File: src/rtl/jtpang_objdma_pkg.sv
// Shared types and defaults for the Pang object-table DMA controller.
package jtpang_objdma_pkg;

   localparam int unsigned AW_DEF  = 9;
   localparam int unsigned LEN_DEF = 512;

   typedef enum logic [2:0] {
      StIdle = 3'd0,
      StReq  = 3'd1,
      StWait = 3'd2,
      StCopy = 3'd3,
      StRel  = 3'd4
   } state_e;

endpackage

File: src/rtl/jtpang_objdma_if.sv
// Bus bundle between the object DMA, the main CPU side and the two object RAMs.
interface jtpang_objdma_if #(
   parameter int unsigned AW = 9
);

   logic          dma_go;
   logic          busak_n;
   logic          busrq;
   logic          busy;
   logic [AW-1:0] src_addr;
   logic [7:0]    src_data;
   logic [AW-1:0] dst_addr;
   logic [7:0]    dst_din;
   logic          dst_we;

   modport master (
      input  dma_go, busak_n, src_data,
      output busrq, busy, src_addr, dst_addr, dst_din, dst_we
   );

   modport slave (
      output dma_go, busak_n, src_data,
      input  busrq, busy, src_addr, dst_addr, dst_din, dst_we
   );

endinterface

File: src/rtl/jtpang_objdma.sv
// Object-table DMA: grabs the Z80 bus and copies LEN bytes from the object attribute
// RAM (one cen tick read latency) into the video object buffer.
module jtpang_objdma
   import jtpang_objdma_pkg::*;
#(
   parameter int unsigned AW  = AW_DEF,
   parameter int unsigned LEN = LEN_DEF
) (
   input  logic             clk,
   input  logic             rst,
   input  logic             cen,
   jtpang_objdma_if.master  bus
);

   localparam logic [AW:0]   LAST     = (AW+1)'(LEN - 1);
   localparam logic [AW-1:0] SRC_LAST = AW'(LEN - 1);

   state_e        state_q, state_d;
   logic          pend_q, pend_d;
   logic          take;
   logic [AW-1:0] src_addr_q, src_addr_d;
   // Index of the next byte to be written, 0..LEN.
   logic [AW:0]   wptr_q, wptr_d;
   // Set while src_data does not yet hold the byte at wptr (start of copy, after a pause).
   logic          prime_q, prime_d;
   logic [AW-1:0] dst_addr_q, dst_addr_d;
   logic [7:0]    dst_din_q, dst_din_d;
   logic          dst_we_q, dst_we_d;
   logic          paused;

   assign paused = (state_q == StCopy) && bus.busak_n;

   // Next-state logic; everything except the pending-request flag advances on cen only.
   always_comb begin
      state_d    = state_q;
      src_addr_d = src_addr_q;
      wptr_d     = wptr_q;
      prime_d    = prime_q;
      dst_addr_d = dst_addr_q;
      dst_din_d  = dst_din_q;
      dst_we_d   = dst_we_q;
      take       = 1'b0;
      if (cen) begin
         dst_we_d = 1'b0;
         unique case (state_q)
            StIdle: begin
               if (pend_q) begin
                  state_d = StReq;
                  take    = 1'b1;
               end
            end
            StReq: state_d = StWait;
            StWait: begin
               if (!bus.busak_n) begin
                  state_d    = StCopy;
                  src_addr_d = '0;
                  wptr_d     = '0;
                  prime_d    = 1'b1;
               end
            end
            StCopy: begin
               if (bus.busak_n) begin
                  // Bus taken back: hold any queued write and re-present the pending byte.
                  src_addr_d = wptr_q[AW-1:0];
                  prime_d    = 1'b1;
                  dst_we_d   = dst_we_q;
               end else if (prime_q) begin
                  prime_d = 1'b0;
                  if (src_addr_q != SRC_LAST) src_addr_d = src_addr_q + AW'(1);
               end else begin
                  dst_we_d   = 1'b1;
                  dst_addr_d = wptr_q[AW-1:0];
                  dst_din_d  = bus.src_data;
                  wptr_d     = wptr_q + (AW+1)'(1);
                  if (wptr_q == LAST) begin
                     state_d    = StRel;
                     src_addr_d = '0;
                  end else if (src_addr_q != SRC_LAST) begin
                     src_addr_d = src_addr_q + AW'(1);
                  end
               end
            end
            StRel: begin
               if (pend_q) begin
                  state_d = StReq;
                  take    = 1'b1;
               end else begin
                  state_d = StIdle;
               end
            end
            default: state_d = StIdle;
         endcase
      end
      // A go pulse on the consuming clk is kept for the next transfer.
      pend_d = (pend_q && !take) || bus.dma_go;
   end

   // State and datapath registers with synchronous reset.
   always_ff @(posedge clk) begin
      if (rst) begin
         state_q    <= StIdle;
         pend_q     <= 1'b0;
         src_addr_q <= '0;
         wptr_q     <= '0;
         prime_q    <= 1'b0;
         dst_addr_q <= '0;
         dst_din_q  <= '0;
         dst_we_q   <= 1'b0;
      end else begin
         state_q    <= state_d;
         pend_q     <= pend_d;
         src_addr_q <= src_addr_d;
         wptr_q     <= wptr_d;
         prime_q    <= prime_d;
         dst_addr_q <= dst_addr_d;
         dst_din_q  <= dst_din_d;
         dst_we_q   <= dst_we_d;
      end
   end

   // Reset masks the handshake outputs in the very clk it is asserted.
   assign bus.busrq    = !rst && (state_q inside {StReq, StWait, StCopy});
   assign bus.busy     = !rst && (state_q inside {StReq, StWait, StCopy});
   assign bus.dst_we   = !rst && cen && dst_we_q && !paused;
   assign bus.src_addr = src_addr_q;
   assign bus.dst_addr = dst_addr_q;
   assign bus.dst_din  = dst_din_q;

endmodule

File: src/flat_wrapper.sv
// flat-port wrapper written by rule: the top's interface ports become plain ports
module jtpang_objdma_flat import jtpang_objdma_pkg::*;
#(
   parameter int unsigned AW  = AW_DEF,
   parameter int unsigned LEN = LEN_DEF
)
  (clk, rst, cen, bus_dma_go, bus_busak_n, bus_src_data, bus_busrq, bus_busy, bus_src_addr, bus_dst_addr, bus_dst_din, bus_dst_we);
  jtpang_objdma_if #(.AW(AW)) bus_i ();
  input  logic clk;
  input  logic rst;
  input  logic cen;
  input wire logic [$bits(bus_i.dma_go)-1:0] bus_dma_go;
  input wire logic [$bits(bus_i.busak_n)-1:0] bus_busak_n;
  input wire logic [$bits(bus_i.src_data)-1:0] bus_src_data;
  output wire logic [$bits(bus_i.busrq)-1:0] bus_busrq;
  output wire logic [$bits(bus_i.busy)-1:0] bus_busy;
  output wire logic [$bits(bus_i.src_addr)-1:0] bus_src_addr;
  output wire logic [$bits(bus_i.dst_addr)-1:0] bus_dst_addr;
  output wire logic [$bits(bus_i.dst_din)-1:0] bus_dst_din;
  output wire logic [$bits(bus_i.dst_we)-1:0] bus_dst_we;
  assign bus_i.dma_go = bus_dma_go;
  assign bus_i.busak_n = bus_busak_n;
  assign bus_i.src_data = bus_src_data;
  assign bus_busrq = bus_i.busrq;
  assign bus_busy = bus_i.busy;
  assign bus_src_addr = bus_i.src_addr;
  assign bus_dst_addr = bus_i.dst_addr;
  assign bus_dst_din = bus_i.dst_din;
  assign bus_dst_we = bus_i.dst_we;
  jtpang_objdma #(.AW(AW), .LEN(LEN)) u_core (.clk(clk), .rst(rst), .cen(cen), .bus(bus_i));
endmodule
File: config.mk
export PLATFORM = ihp-sg13g2
export DESIGN_NAME = jtpang_objdma_flat
export DESIGN_NICKNAME = d
export VERILOG_FILES = /design/src/rtl/jtpang_objdma_pkg.sv /design/src/rtl/jtpang_objdma_if.sv /design/src/rtl/jtpang_objdma.sv /design/src/flat_wrapper.sv
export SDC_FILE = /design/constraint.sdc
export NUM_CORES = 1
export LEC_CHECK = 0
export BUFFER_PORTS_ARGS = -buffer_cell sg13g2_buf_2
export CORE_MARGIN = 20
export CORE_UTILIZATION = 48
export CTS_CLUSTER_SIZE = 6
export DETAILED_ROUTE_END_ITERATION = 10
export PLACE_DENSITY_LB_ADDON = 0.15
export SLEW_MARGIN = 5
export SYNTH_ARGS = -nofsm -noshare
export SYNTH_HDL_FRONTEND = slang
export SYNTH_SLANG_ARGS = --single-unit
export TNS_END_PERCENT = 10
File: constraint.sdc
create_clock -name clk -period 1.2 [get_ports clk]
set_input_delay 0.24 -clock clk [delete_from_list [all_inputs] [get_ports clk]]
set_output_delay 0.24 -clock clk [all_outputs]
set_load 0.01 [all_outputs]
==> flow_results.xml, run 1 <==
<?xml version="1.0" encoding="UTF-8"?>
<metrics>
  <group name="outcome">
    <metric name="run_status" unit="">finished, violations left</metric>
    <metric name="failed_checks" unit="">negative setup slack</metric>
  </group>
  <group name="timing">
    <metric name="report.final.hold_viol_count" unit="">0</metric>
    <metric name="tightest_slew" unit="ns">0.256</metric>
    <metric name="final.period_utilization" unit="%">103</metric>
    <metric name="maxSlewHeadroom" unit="%">89.8</metric>
    <metric name="finalMaxSlewViolations" unit="">0</metric>
    <metric name="setup_viol_count_final" unit="">2</metric>
    <metric name="max_freq" unit="GHz">0.812</metric>
    <metric name="post_route_setup_slack" unit="ns">-0.0320</metric>
    <metric name="fanout_violations" unit="">0</metric>
    <metric name="grt_setup_unrepaired" unit="">true</metric>
    <metric name="fin_worst_skew" unit="ns">0.00500</metric>
    <metric name="min_period" unit="ns">1.23</metric>
  </group>
  <group name="finish">
    <metric name="fillers" unit="">444</metric>
    <metric name="final_layout_size_suffix_gt1_share" unit="%">18.8</metric>
    <metric name="stdcell_count" unit="">383</metric>
    <metric name="fin_area" unit="mm2">0.00513</metric>
    <metric name="area_growth" unit="%">29.1</metric>
    <metric name="finalNetCount" unit="">392</metric>
    <metric name="insertedDiodeCount" unit="">0</metric>
  </group>
  <group name="yosys">
    <metric name="synth_top_area_share" unit="%">51.7</metric>
    <metric name="postSynthRegisterBits" unit="">42</metric>
    <metric name="netlist_top_cells_area" unit="">dfrbpq_1, a21oi_1, nand2_1</metric>
    <metric name="netlist_instances" unit="">248</metric>
    <metric name="avg_inst_size_synth" unit="um2">16.0</metric>
    <metric name="yosysSeqAreaShare" unit="%">51.7</metric>
    <metric name="synth.largest_area_cell" unit="">dfrbpq_1</metric>
    <metric name="netlist_area" unit="mm2">0.00398</metric>
    <metric name="ys_warn_count" unit="">1</metric>
    <metric name="synth_flop_cell" unit="">dfrbpq_1</metric>
    <metric name="synth.lib_cells_used.distinct" unit="">30</metric>
  </group>
  <group name="global_routing">
    <metric name="first_global_vias" unit="">2067</metric>
    <metric name="wire_length_of_the_first_global_routing_pass" unit="um">12700</metric>
    <metric name="maximum_number_of_pins_on_one_net_before_global_route_repair" unit="">9</metric>
    <metric name="track_usage" unit="%">6.53</metric>
    <metric name="grt_antenna_before_repair" unit="">0</metric>
    <metric name="grt-ovfl-total" unit="">0</metric>
  </group>
  <group name="detailed_routing">
    <metric name="metal4_routed_length" unit="um">183</metric>
    <metric name="route.detailed.drc" unit="">0</metric>
    <metric name="top_signal_layer_used" unit="">Metal4</metric>
    <metric name="drt_pre_antenna_iters" unit="">4</metric>
    <metric name="vias" unit="">2064</metric>
    <metric name="route.detailed.wl_per_inst" unit="um">20.8</metric>
    <metric name="postRouteWirelength" unit="um">7960</metric>
    <metric name="metal2_length" unit="um">4480</metric>
    <metric name="viasPerCell" unit="">5.39</metric>
    <metric name="route.antenna.remaining_nets" unit="">0</metric>
    <metric name="drt-initial-drc-count" unit="">93</metric>
    <metric name="metal3_wirelength_from_detailed_routing" unit="um">3290</metric>
  </group>
  <group name="die">
    <metric name="design.die.area" unit="mm2">0.0172</metric>
    <metric name="core_area" unit="mm2">0.00789</metric>
    <metric name="fp-row-count" unit="">23</metric>
    <metric name="initial_utilization" unit="%">50.4</metric>
    <metric name="n_tap_cell" unit="">0</metric>
    <metric name="fp.dieH" unit="um">131</metric>
    <metric name="chip_width" unit="um">131</metric>
    <metric name="pin_count" unit="">42</metric>
  </group>
  <group name="worst_setup_path">
    <metric name="ws_path_type" unit="">register to register</metric>
    <metric name="peak_fanout_along_the_critical_path" unit="">4</metric>
    <metric name="crit_path_max_incr_delay" unit="ns">0.26</metric>
    <metric name="crit_path_top_delay_cell" unit="">nor4_2</metric>
    <metric name="worst-endpoint-arrival" unit="ns">1.35</metric>
    <metric name="crit_path_cell_trace" unit="">nand4_1 &gt; nor4_2 &gt; buf_1 &gt; inv_1 &gt; nor3_1 &gt; a21o_1</metric>
    <metric name="cp-end-kind" unit="">register</metric>
    <metric name="critical_path_required" unit="ns">1.32</metric>
    <metric name="worstSetupStartpointType" unit="">register</metric>
  </group>
  <group name="power_and_ir_drop">
    <metric name="vdd.ir_drop.worst" unit="mV">3.68</metric>
    <metric name="power.density" unit="mW/mm2">526</metric>
    <metric name="leakage_power_summed_over_all_cells" unit="uW">0.188</metric>
    <metric name="post-layout-total-power" unit="uW">2700</metric>
  </group>
  <group name="place">
    <metric name="place_area" unit="mm2">0.00490</metric>
    <metric name="routabilityCongestion" unit="">0.497</metric>
    <metric name="hpwlAfterDp" unit="um">6260</metric>
    <metric name="io_buffer_count" unit="">41</metric>
    <metric name="dp_cells" unit="">364</metric>
  </group>
  <group name="clocking">
    <metric name="clock-sinks" unit="">42</metric>
    <metric name="h-tree-depth" unit="">3</metric>
    <metric name="clk_root_buffer_cell" unit="">buf_4</metric>
    <metric name="cts.hold.buffers_added" unit="">0</metric>
    <metric name="clk_latency" unit="ns">0.23</metric>
    <metric name="path_clk_slew" unit="ns">0.05</metric>
    <metric name="cts-root-to-sink-buffers" unit="">2</metric>
    <metric name="cts-buffers-inserted" unit="">9</metric>
    <metric name="tritoncts" unit="">built</metric>
  </group>
  <group name="flow_run">
    <metric name="max_cap_viol_count" unit="">0</metric>
  </group>
  <group name="worst_hold_path">
    <metric name="worst_min_delay_path_class" unit="">primary input to register</metric>
  </group>
</metrics>
## worst max-delay path: cells and delay by family, from the launching register on
kind                   cells  cell delay, ns
and+or+nand+nor            3            0.62
buffers and inverters      2            0.21
AOI/OAI and AO/OA          1            0.10
DFF                        1            0.19
## synthesized netlist by cell type (all sizes together) (4+ instances only)
cell,n
dfrbpq,42
nand2,40
a21oi,38
nor2,18
o21ai,14
buf,13
inv,10
nand3,8
nor3,7
xor2,7
and2,6
nand2b,5
nand4,5
nor2b,5
a221oi,4
and4,4
nor4,4
xnor2,4
## layout make-up
cell class,count,area (um2),share of cell area [%]
multi-input cells,182,1770,34.4
clock inverters,6,32.7,0.636
repair buffers,92,784,15.3
tie cells,42,305,5.94
flip-flops and latches,42,2060,40.2
clock buffers,9,131,2.54
inverters,10,54.4,1.06
## report_power, final
group	internal (uW)	switching, uW
logic	64.9	92.1
clock network	290	328
registers	1910	11.9
total	2270	432
## stage by stage
stage	hold slack, ns	util, %	setup WS [ns]	setup TNS [ns]
after floorplan	0.278	-	0.0181	0
after global placement	0.285	62.1	0.0319	0
after detailed placement	0.291	62.1	-0.000316	-0.000316
after CTS	0.167	64.5	0.00633	0
after global routing	0.155	65.1	-0.0717	-0.386
final	0.173	65.1	-0.0320	-0.0324
## what timing repair did
item | 4_1_cts | 5_1_grt
pin swaps | 1 | 3
setup buffers | 3 | 2
gates cloned | 0 | 0
resized for setup | 3 | 7
setup endpoints to repair | 4 | 19
## layout by cell type, fill, tap and decap left out
master | synthesis | layout
a22oi_1 | 3 | 3
nor4_1 | 3 | 2
nor2b_1 | 5 | 5
buf_8 | 1 | 1
or3_2 | 1 | 1
buf_2 | 6 | 47
and3_1 | 1 | 1
xor2_1 | 7 | 7
nand2b_1 | 5 | 5
nand3_1 | 8 | 8
o21ai_1 | 14 | 14
nor4_2 | 1 | 2
a21oi_1 | 38 | 38
nor2_1 | 14 | 13
and4_1 | 4 | 4
mux2_1 | 1 | 1
buf_1 | 6 | 42
nor3_2 | 0 | 2
nand3b_1 | 3 | 3
buf_4 | 0 | 11
nand4_1 | 5 | 5
inv_1 | 10 | 16
a221oi_1 | 4 | 4
dfrbpq_2 | 0 | 3
a21o_1 | 3 | 3
nor3_1 | 7 | 5
tiehi | 1 | 42
dfrbpq_1 | 42 | 39
nand2_1 | 40 | 40
or2_1 | 1 | 1
nor2_2 | 4 | 5
xnor2_1 | 4 | 4
and2_1 | 6 | 6
## state kept, by name, summed over array words and instances (netlist names)
register / flops
u_core.state_q: 3
u_core.bus.src_addr: 9
u_core.dst_we_q: 1
u_core.pend_q: 1
u_core.prime_q: 1
u_core.bus.dst_din: 8
u_core.bus.dst_addr: 9
u_core.wptr_q: 10
## cell families (layout without fill, tap and decap cells)
group / after synthesis / count (layout) / synth area share [%]
AO/OA/AOI/OAI: 62 / 62 / 15.1
XOR/XNOR: 11 / 11 / 4.01
buffers and inverters: 23 / 117 / 4.43
flip-flops: 42 / 42 / 51.7
multiplexers: 1 / 1 / 0.456
other: 1 / 42 / 0.182
AND/OR/NAND/NOR: 108 / 108 / 24.1
## per-layer routing
layer   global-route usage [%]  vias up
Metal3                    9.37       39
Metal5                       0        -
Metal4                  0.0545        0
Metal2                    17.8      908
Metal1                       -     1117
## worst paths after layout
path	startpoint	endpoint	slack (ns)	cells past startpoint
max reg2reg	u_core.wptr_q[2]$_SDFFE_PP0P_	u_core.wptr_q[9]$_SDFFE_PP0P_	-0.03	6
min reg2reg	u_core.bus.dst_din[1]$_SDFFE_PP0P_	u_core.bus.dst_din[1]$_SDFFE_PP0P_	0.30	2
max	u_core.wptr_q[2]$_SDFFE_PP0P_	u_core.wptr_q[9]$_SDFFE_PP0P_	-0.03	6
min	bus_src_data[1]	u_core.bus.dst_din[1]$_SDFFE_PP0P_	0.17	3
(Power assumes the default switching activity.)
==> inputs of run 2 (changes only) <==
- CORE_ASPECT_RATIO: unset -> 1.4
==> run 2 against run 1 <==
Against the previous run: the flow now finishes without violations; sequential share of layout area about the same; fmax rose by 4.2%; first-iteration DRC count grew 11%; clock power hardly changed; register-to-register slack gained 0.05 ns; sequential power about the same; power hardly changed; global-route usage fell by 0.15 points; worst hold slack worse by 0.013 ns; non-clock buffer count is 3 lower; clock-buffer cell count unchanged.
==> flow_results.xml, run 2 (same netlist as run 1, synthesis figures left out) <==
<?xml version="1.0" encoding="UTF-8"?>
<metrics>
  <group name="outcome">
    <metric name="run_status" unit="">finished, final reports clean</metric>
  </group>
  <group name="finish">
    <metric name="finalNetCount" unit="">389</metric>
    <metric name="largest_register_ffs" unit="">10</metric>
    <metric name="stdcell_count" unit="">380</metric>
    <metric name="area_growth" unit="%">29.2</metric>
    <metric name="top_register" unit="">u_core.wptr_q</metric>
    <metric name="final_common_cell" unit="">buf_2</metric>
    <metric name="insertedDiodeCount" unit="">0</metric>
    <metric name="final_layout_size_suffix_gt1_share" unit="%">19.2</metric>
    <metric name="most_frequent_cells_in_the_layout" unit="">buf_2, tiehi, nand2_1</metric>
  </group>
  <group name="worst_setup_path">
    <metric name="ws_path_type" unit="">register to register</metric>
    <metric name="worstSetupStartpointType" unit="">register</metric>
    <metric name="worst-r2r-cell-count" unit="">7</metric>
    <metric name="cp-end-kind" unit="">register</metric>
    <metric name="worst-endpoint-arrival" unit="ns">1.29</metric>
    <metric name="worst_r2r_endpoint" unit="">u_core.wptr_q[8]$_SDFFE_PP0P_</metric>
    <metric name="critical_path_source" unit="">u_core.state_q[2]$_SDFFE_PP0P_</metric>
    <metric name="peak_fanout_along_the_critical_path" unit="">8</metric>
    <metric name="r2r-start" unit="">u_core.state_q[2]$_SDFFE_PP0P_</metric>
    <metric name="timing.reg2reg.setup_slack" unit="ns">0.02</metric>
    <metric name="critical_path_required" unit="ns">1.31</metric>
    <metric name="setup.worst_path.end" unit="">u_core.wptr_q[8]$_SDFFE_PP0P_</metric>
  </group>
  <group name="timing">
    <metric name="setup_viol_count_final" unit="">0</metric>
    <metric name="tightest_slew" unit="ns">0.228</metric>
    <metric name="maxSlewHeadroom" unit="%">90.9</metric>
    <metric name="min_period" unit="ns">1.18</metric>
    <metric name="fanout_violations" unit="">0</metric>
    <metric name="finalMaxSlewViolations" unit="">0</metric>
    <metric name="final.period_utilization" unit="%">98.5</metric>
    <metric name="post_route_setup_slack" unit="ns">0.0175</metric>
    <metric name="fin_worst_skew" unit="ns">0.00744</metric>
    <metric name="grt_setup_unrepaired" unit="">true</metric>
    <metric name="report.final.hold_viol_count" unit="">0</metric>
    <metric name="max_freq" unit="GHz">0.846</metric>
  </group>
  <group name="die">
    <metric name="initial_utilization" unit="%">51.1</metric>
    <metric name="chip_width" unit="um">117</metric>
    <metric name="fp.dieH" unit="um">148</metric>
    <metric name="n_tap_cell" unit="">0</metric>
    <metric name="fp-row-count" unit="">27</metric>
    <metric name="pin_count" unit="">42</metric>
    <metric name="design.die.area" unit="mm2">0.0173</metric>
    <metric name="core_area" unit="mm2">0.00779</metric>
  </group>
  <group name="global_routing">
    <metric name="maximum_number_of_pins_on_one_net_before_global_route_repair" unit="">9</metric>
    <metric name="grt_antenna_before_repair" unit="">0</metric>
    <metric name="wire_length_of_the_first_global_routing_pass" unit="um">12400</metric>
    <metric name="grt-ovfl-total" unit="">0</metric>
    <metric name="track_usage" unit="%">6.38</metric>
    <metric name="first_global_vias" unit="">2006</metric>
  </group>
  <group name="detailed_routing">
    <metric name="route.detailed.drc" unit="">0</metric>
    <metric name="drt-initial-drc-count" unit="">103</metric>
    <metric name="route.detailed.wl_per_inst" unit="um">20.0</metric>
    <metric name="top_signal_layer_used" unit="">Metal4</metric>
    <metric name="route.antenna.remaining_nets" unit="">0</metric>
    <metric name="drt_pre_antenna_iters" unit="">4</metric>
    <metric name="postRouteWirelength" unit="um">7600</metric>
    <metric name="metal4_routed_length" unit="um">122</metric>
    <metric name="metal2_length" unit="um">4380</metric>
    <metric name="viasPerCell" unit="">5.24</metric>
    <metric name="vias" unit="">1991</metric>
    <metric name="metal3_wirelength_from_detailed_routing" unit="um">3100</metric>
  </group>
  <group name="worst_hold_path">
    <metric name="hold_start" unit="">bus_dma_go</metric>
    <metric name="worst_min_delay_path_class" unit="">primary input to register</metric>
  </group>
  <group name="power_and_ir_drop">
    <metric name="vdd.ir_drop.worst" unit="mV">6.60</metric>
    <metric name="power.density" unit="mW/mm2">525</metric>
    <metric name="leakage_power_summed_over_all_cells" unit="uW">0.185</metric>
  </group>
  <group name="clocking">
    <metric name="path_clk_slew" unit="ns">0.05</metric>
    <metric name="tritoncts" unit="">built</metric>
    <metric name="h-tree-depth" unit="">3</metric>
    <metric name="clk_root_buffer_cell" unit="">buf_4</metric>
    <metric name="cts-buffers-inserted" unit="">9</metric>
    <metric name="cts-root-to-sink-buffers" unit="">2</metric>
    <metric name="cts.hold.buffers_added" unit="">0</metric>
    <metric name="clk_latency" unit="ns">0.23</metric>
    <metric name="clock-sinks" unit="">42</metric>
  </group>
  <group name="place">
    <metric name="hpwlAfterDp" unit="um">6070</metric>
    <metric name="dp_cells" unit="">361</metric>
    <metric name="routabilityCongestion" unit="">0.485</metric>
    <metric name="io_buffer_count" unit="">41</metric>
    <metric name="post-place-ws" unit="ns">-0.0416</metric>
  </group>
  <group name="flow_run">
    <metric name="max_cap_viol_count" unit="">0</metric>
  </group>
</metrics>
run 2: power breakdown:
part / switching, uW / internal, uW
Combinational: 90.4 / 67.1
Sequential: 10.5 / 1910
Clock: 326 / 290
Total: 427 / 2270
run 2: area by class of cell:
cell class	count	area [um2]
timing repair buffer	89	804
fill	414	2650
clock buffer	9	131
inverter	10	54.4
clock inverter	6	32.7
sequential	42	2060
multi-input combinational	182	1750
tie	42	305
run 2: what timing repair did:
action	4_1_cts	5_1_grt
pin swaps	1	3
setup endpoints to repair	3	15
gates resized for setup	4	4
setup buffers	3	2
run 2: worst min-delay path by stage:
stage	to	slack, ns	cells past startpoint
final	u_core.pend_q$_SDFF_PP0_	0.16	3
after global routing	u_core.pend_q$_SDFF_PP0_	0.15	3
after CTS	u_core.pend_q$_SDFF_PP0_	0.15	3
after detailed placement	u_core.bus.dst_addr[7]$_SDFFE_PP0P_	0.29	2
after global placement	u_core.bus.dst_din[6]$_SDFFE_PP0P_	0.28	2
after floorplan	u_core.dst_we_q$_SDFFE_PP0P_	0.28	2
run 2: per-layer routing:
metal	GRT usage (%)	up-vias
Metal4	0	0
Metal5	0	-
Metal2	18.0	855
Metal3	8.79	28
Metal1	-	1108
run 2: worst max-delay path, cell delays in order, from the launching register on:
cell	delay, ns
dfrbpq_2	0.20
buf_1	0.08
nand3b_1	0.14
nor4_2	0.19
buf_8	0.12
nand4_1	0.13
xor2_1	0.13
nor2_2	0.05
run 2: stage by stage:
stage / area [um2] / power, uW / setup TNS [ns] / util (%) / hold WS (ns)
2_1_floorplan: 4270 / 2040 / 0 / - / 0.278
3_3_place_gp: 4920 / 2090 / 0 / 63.1 / 0.284
3_5_place_dp: 4920 / 2100 / -0.339 / 63.1 / 0.290
4_1_cts: 5100 / 2710 / 0 / 65.5 / 0.154
5_1_grt: 5140 / 2790 / -0.261 / 66.0 / 0.151
6_report: 5140 / 2700 / 0 / 66.0 / 0.160
==> inputs of run 3 (changes only) <==
- ABC_AREA: unset -> 1
==> run 3 against run 2 <==
Against the previous run: worst hold slack better by 0.0056 ns; via count grew 0.75%; power up 3.4%; first-iteration DRC count down 22%; non-clock buffer count grew 3; synthesized cell count increased by 5.6%; utilization stayed put; sequential share of layout area is the same; critical endpoint unchanged; largest power group unchanged; highest routed layer is now Metal5.
==> flow_results.xml, run 3 <==
<?xml version="1.0" encoding="UTF-8"?>
<metrics>
  <group name="yosys">
    <metric name="synth_top_area_share" unit="%">52.0</metric>
    <metric name="netlist_top_cells_area" unit="">dfrbpq_1, a21oi_1, o21ai_1</metric>
    <metric name="synth_xor_xnor_area_share" unit="%">1.10</metric>
    <metric name="ys_warn_count" unit="">1</metric>
    <metric name="synthesized_area_fraction_occupied_by_ao_oa_aoi_and_oai_cells" unit="%">19.5</metric>
    <metric name="synth.lib_cells_used.distinct" unit="">24</metric>
    <metric name="synth_comb_area_leader" unit="">compound AO/OA/AOI/OAI gates</metric>
    <metric name="netlist_instances" unit="">262</metric>
    <metric name="post_synth_and_or_nand_nor_area_fraction" unit="%">17.9</metric>
    <metric name="yosysSeqAreaShare" unit="%">52.0</metric>
    <metric name="post_synth_most_frequent_cells" unit="">a21oi_1, dfrbpq_1, inv_1, o21ai_1, nand2_1</metric>
    <metric name="netlist_area" unit="mm2">0.00395</metric>
    <metric name="yosys.cell_count.top_type" unit="">a21oi_1</metric>
    <metric name="postSynthRegisterBits" unit="">42</metric>
    <metric name="avg_inst_size_synth" unit="um2">15.1</metric>
    <metric name="synth_flop_cell" unit="">dfrbpq_1</metric>
    <metric name="synth.largest_area_cell" unit="">dfrbpq_1</metric>
    <metric name="multiplexer_share_of_the_synthesized_area" unit="%">0</metric>
  </group>
  <group name="timing">
    <metric name="hold_slack" unit="ns">0.165</metric>
    <metric name="grt_setup_unrepaired" unit="">true</metric>
    <metric name="maxSlewHeadroom" unit="%">93.2</metric>
    <metric name="fanout_violations" unit="">0</metric>
    <metric name="post_route_setup_slack" unit="ns">0.0438</metric>
    <metric name="min_period" unit="ns">1.16</metric>
    <metric name="report.final.hold_viol_count" unit="">0</metric>
    <metric name="tightest_slew" unit="ns">0.171</metric>
    <metric name="final.period_utilization" unit="%">96.4</metric>
    <metric name="setup_viol_count_final" unit="">0</metric>
    <metric name="finalMaxSlewViolations" unit="">0</metric>
    <metric name="max_freq" unit="GHz">0.865</metric>
    <metric name="fin_worst_skew" unit="ns">0.00364</metric>
  </group>
  <group name="worst_setup_path">
    <metric name="worst-endpoint-arrival" unit="ns">1.26</metric>
    <metric name="worst_path_most_repeated_cell" unit="">nand3_1</metric>
    <metric name="worstPathBufferInverterCount" unit="">2</metric>
    <metric name="cp-end-kind" unit="">register</metric>
    <metric name="critical_path_required" unit="ns">1.31</metric>
    <metric name="worst-r2r-cell-count" unit="">9</metric>
    <metric name="peak_fanout_along_the_critical_path" unit="">3</metric>
    <metric name="crit_path_top_delay_cell" unit="">dfrbpq_2</metric>
    <metric name="crit_path_cell_trace" unit="">inv_2 &gt; nor2_2 &gt; nand3_1 &gt; a21oi_2 &gt; buf_2 &gt; nand2b_2 &gt; nor3_2 &gt; nand3_1 &gt; a21oi_1</metric>
    <metric name="worstSetupStartpointType" unit="">register</metric>
    <metric name="crit_cells" unit="">9</metric>
    <metric name="crit_path_max_incr_delay" unit="ns">0.21</metric>
    <metric name="cpLargestDelayFamily" unit="">simple AND/OR/NAND/NOR gates</metric>
    <metric name="ws_path_type" unit="">register to register</metric>
  </group>
  <group name="power_and_ir_drop">
    <metric name="post-layout-total-power" unit="uW">2790</metric>
    <metric name="leakage_power_summed_over_all_cells" unit="uW">0.187</metric>
    <metric name="power.density" unit="mW/mm2">543</metric>
    <metric name="vdd.ir_drop.worst" unit="mV">4.40</metric>
  </group>
  <group name="finish">
    <metric name="top_register" unit="">u_core.wptr_q</metric>
    <metric name="largest_register_ffs" unit="">10</metric>
    <metric name="area_growth" unit="%">30.0</metric>
    <metric name="insertedDiodeCount" unit="">0</metric>
    <metric name="finalNetCount" unit="">409</metric>
    <metric name="final_common_cell" unit="">a21oi_1</metric>
    <metric name="fin_area" unit="mm2">0.00514</metric>
    <metric name="final_core_util" unit="%">66.0</metric>
    <metric name="most_frequent_cells_in_the_layout" unit="">a21oi_1, buf_2, inv_1</metric>
    <metric name="final_layout_size_suffix_gt1_share" unit="%">20.8</metric>
  </group>
  <group name="clocking">
    <metric name="cts-buffers-inserted" unit="">9</metric>
    <metric name="path_clk_slew" unit="ns">0.04</metric>
    <metric name="clk_latency" unit="ns">0.23</metric>
    <metric name="clock-sinks" unit="">42</metric>
    <metric name="h-tree-depth" unit="">3</metric>
    <metric name="clk_root_buffer_cell" unit="">buf_4</metric>
    <metric name="cts-root-to-sink-buffers" unit="">2</metric>
    <metric name="tritoncts" unit="">built</metric>
  </group>
  <group name="worst_hold_path">
    <metric name="hold-path-cell-count" unit="">3</metric>
    <metric name="worst_min_delay_path_class" unit="">primary input to register</metric>
  </group>
  <group name="die">
    <metric name="initial_utilization" unit="%">50.8</metric>
    <metric name="core_area" unit="mm2">0.00779</metric>
    <metric name="fp.dieH" unit="um">147</metric>
    <metric name="fp-row-count" unit="">27</metric>
    <metric name="design.die.area" unit="mm2">0.0172</metric>
    <metric name="pin_count" unit="">42</metric>
    <metric name="chip_width" unit="um">117</metric>
    <metric name="n_tap_cell" unit="">0</metric>
  </group>
  <group name="detailed_routing">
    <metric name="vias" unit="">2006</metric>
    <metric name="route.antenna.remaining_nets" unit="">0</metric>
    <metric name="metal2_length" unit="um">4910</metric>
    <metric name="viasPerCell" unit="">5.02</metric>
    <metric name="drt_pre_antenna_iters" unit="">4</metric>
    <metric name="metal4_routed_length" unit="um">104</metric>
    <metric name="postRouteWirelength" unit="um">7710</metric>
    <metric name="route.detailed.wl_per_inst" unit="um">19.3</metric>
    <metric name="route.detailed.drc" unit="">0</metric>
    <metric name="metal3_wirelength_from_detailed_routing" unit="um">2680</metric>
    <metric name="drt-initial-drc-count" unit="">80</metric>
  </group>
  <group name="global_routing">
    <metric name="grt_antenna_before_repair" unit="">0</metric>
    <metric name="track_usage" unit="%">6.26</metric>
    <metric name="grt-ovfl-total" unit="">0</metric>
    <metric name="first_global_vias" unit="">1998</metric>
    <metric name="wire_length_of_the_first_global_routing_pass" unit="um">11900</metric>
    <metric name="maximum_number_of_pins_on_one_net_before_global_route_repair" unit="">9</metric>
  </group>
  <group name="outcome">
    <metric name="run_status" unit="">finished, final reports clean</metric>
  </group>
  <group name="place">
    <metric name="routabilityCongestion" unit="">0.489</metric>
    <metric name="hpwlAfterDp" unit="um">5890</metric>
    <metric name="io_buffer_count" unit="">41</metric>
    <metric name="post-place-ws" unit="ns">-0.209</metric>
    <metric name="place_area" unit="mm2">0.00481</metric>
  </group>
  <group name="flow_run">
    <metric name="max_cap_viol_count" unit="">0</metric>
  </group>
</metrics>
run 3: changes by cell type after synthesis, moves of 5 or more:
cell,before,now
o21ai_1,14,33
xor2_1,7,0
inv_1,10,39
nand2_1,40,31
buf_2,6,1
a21oi_1,38,46
nor3_1,7,15
and2_1,6,1
run 3: final cells by class:
class	instances	area, um2
clock inverter	6	32.7
timing repair buffer	92	827
multi-input combinational	170	1560
sequential	42	2060
fill	422	2650
clock buffer	9	131
inverter	39	216
tie	42	305
run 3: final timing paths:
| kind | slack [ns] | start | endpoint |
|---|---|---|---|
| worst min-delay path | 0.17 | bus_src_data[7] | u_core.bus.dst_din[7]$_SDFFE_PP0P_ |
| worst max-delay path | 0.04 | u_core.state_q[1]$_SDFFE_PP0P_ | u_core.wptr_q[8]$_SDFFE_PP0P_ |
| worst min register to register | 0.31 | u_core.wptr_q[9]$_SDFFE_PP0P_ | u_core.wptr_q[9]$_SDFFE_PP0P_ |
| worst max register to register | 0.04 | u_core.state_q[1]$_SDFFE_PP0P_ | u_core.wptr_q[8]$_SDFFE_PP0P_ |
run 3: routing by layer:
layer   part of all wire (%)  up-vias  global-route usage (%)
Metal5                  0.10        -                       0
Metal4                   1.3        2                       0
Metal3                    35       26                    8.47
Metal2                    64      841                    17.9
Metal1                     -     1137                       -
run 3: where the power goes:
part | internal [uW] | switching (uW)
logic | 85.8 | 131
clock network | 290 | 331
registers | 1930 | 18.6
run 3: worst min-delay path, cell delays in order:
cell and delay (ns):
buf_2 0.06, inv_1 0.03, a21oi_1 0.04
run 3: kinds of logic (layout without fill, tap and decap cells):
group | count (synthesis) | count (layout)
flip-flops | 42 | 42
other | 1 | 42
XOR/XNOR | 3 | 3
AND/OR/NAND/NOR | 84 | 84
AO/OA/AOI/OAI | 83 | 83
buffers and inverters | 49 | 146
run 3: metrics by stage:
step | setup TNS [ns] | instances
after floorplan | 0 | 303
after global placement | -0.0802 | 371
after detailed placement | -1.31 | 372
after CTS | -0.0111 | 395
after global routing | -0.655 | 400
final | 0 | 400
run 3: what timing repair did:
item                       CTS  global route
setup endpoints to repair   13            27
hold buffers                 0             0
pin swaps                    3             6
setup buffers                8             7
gates resized for setup      9            12
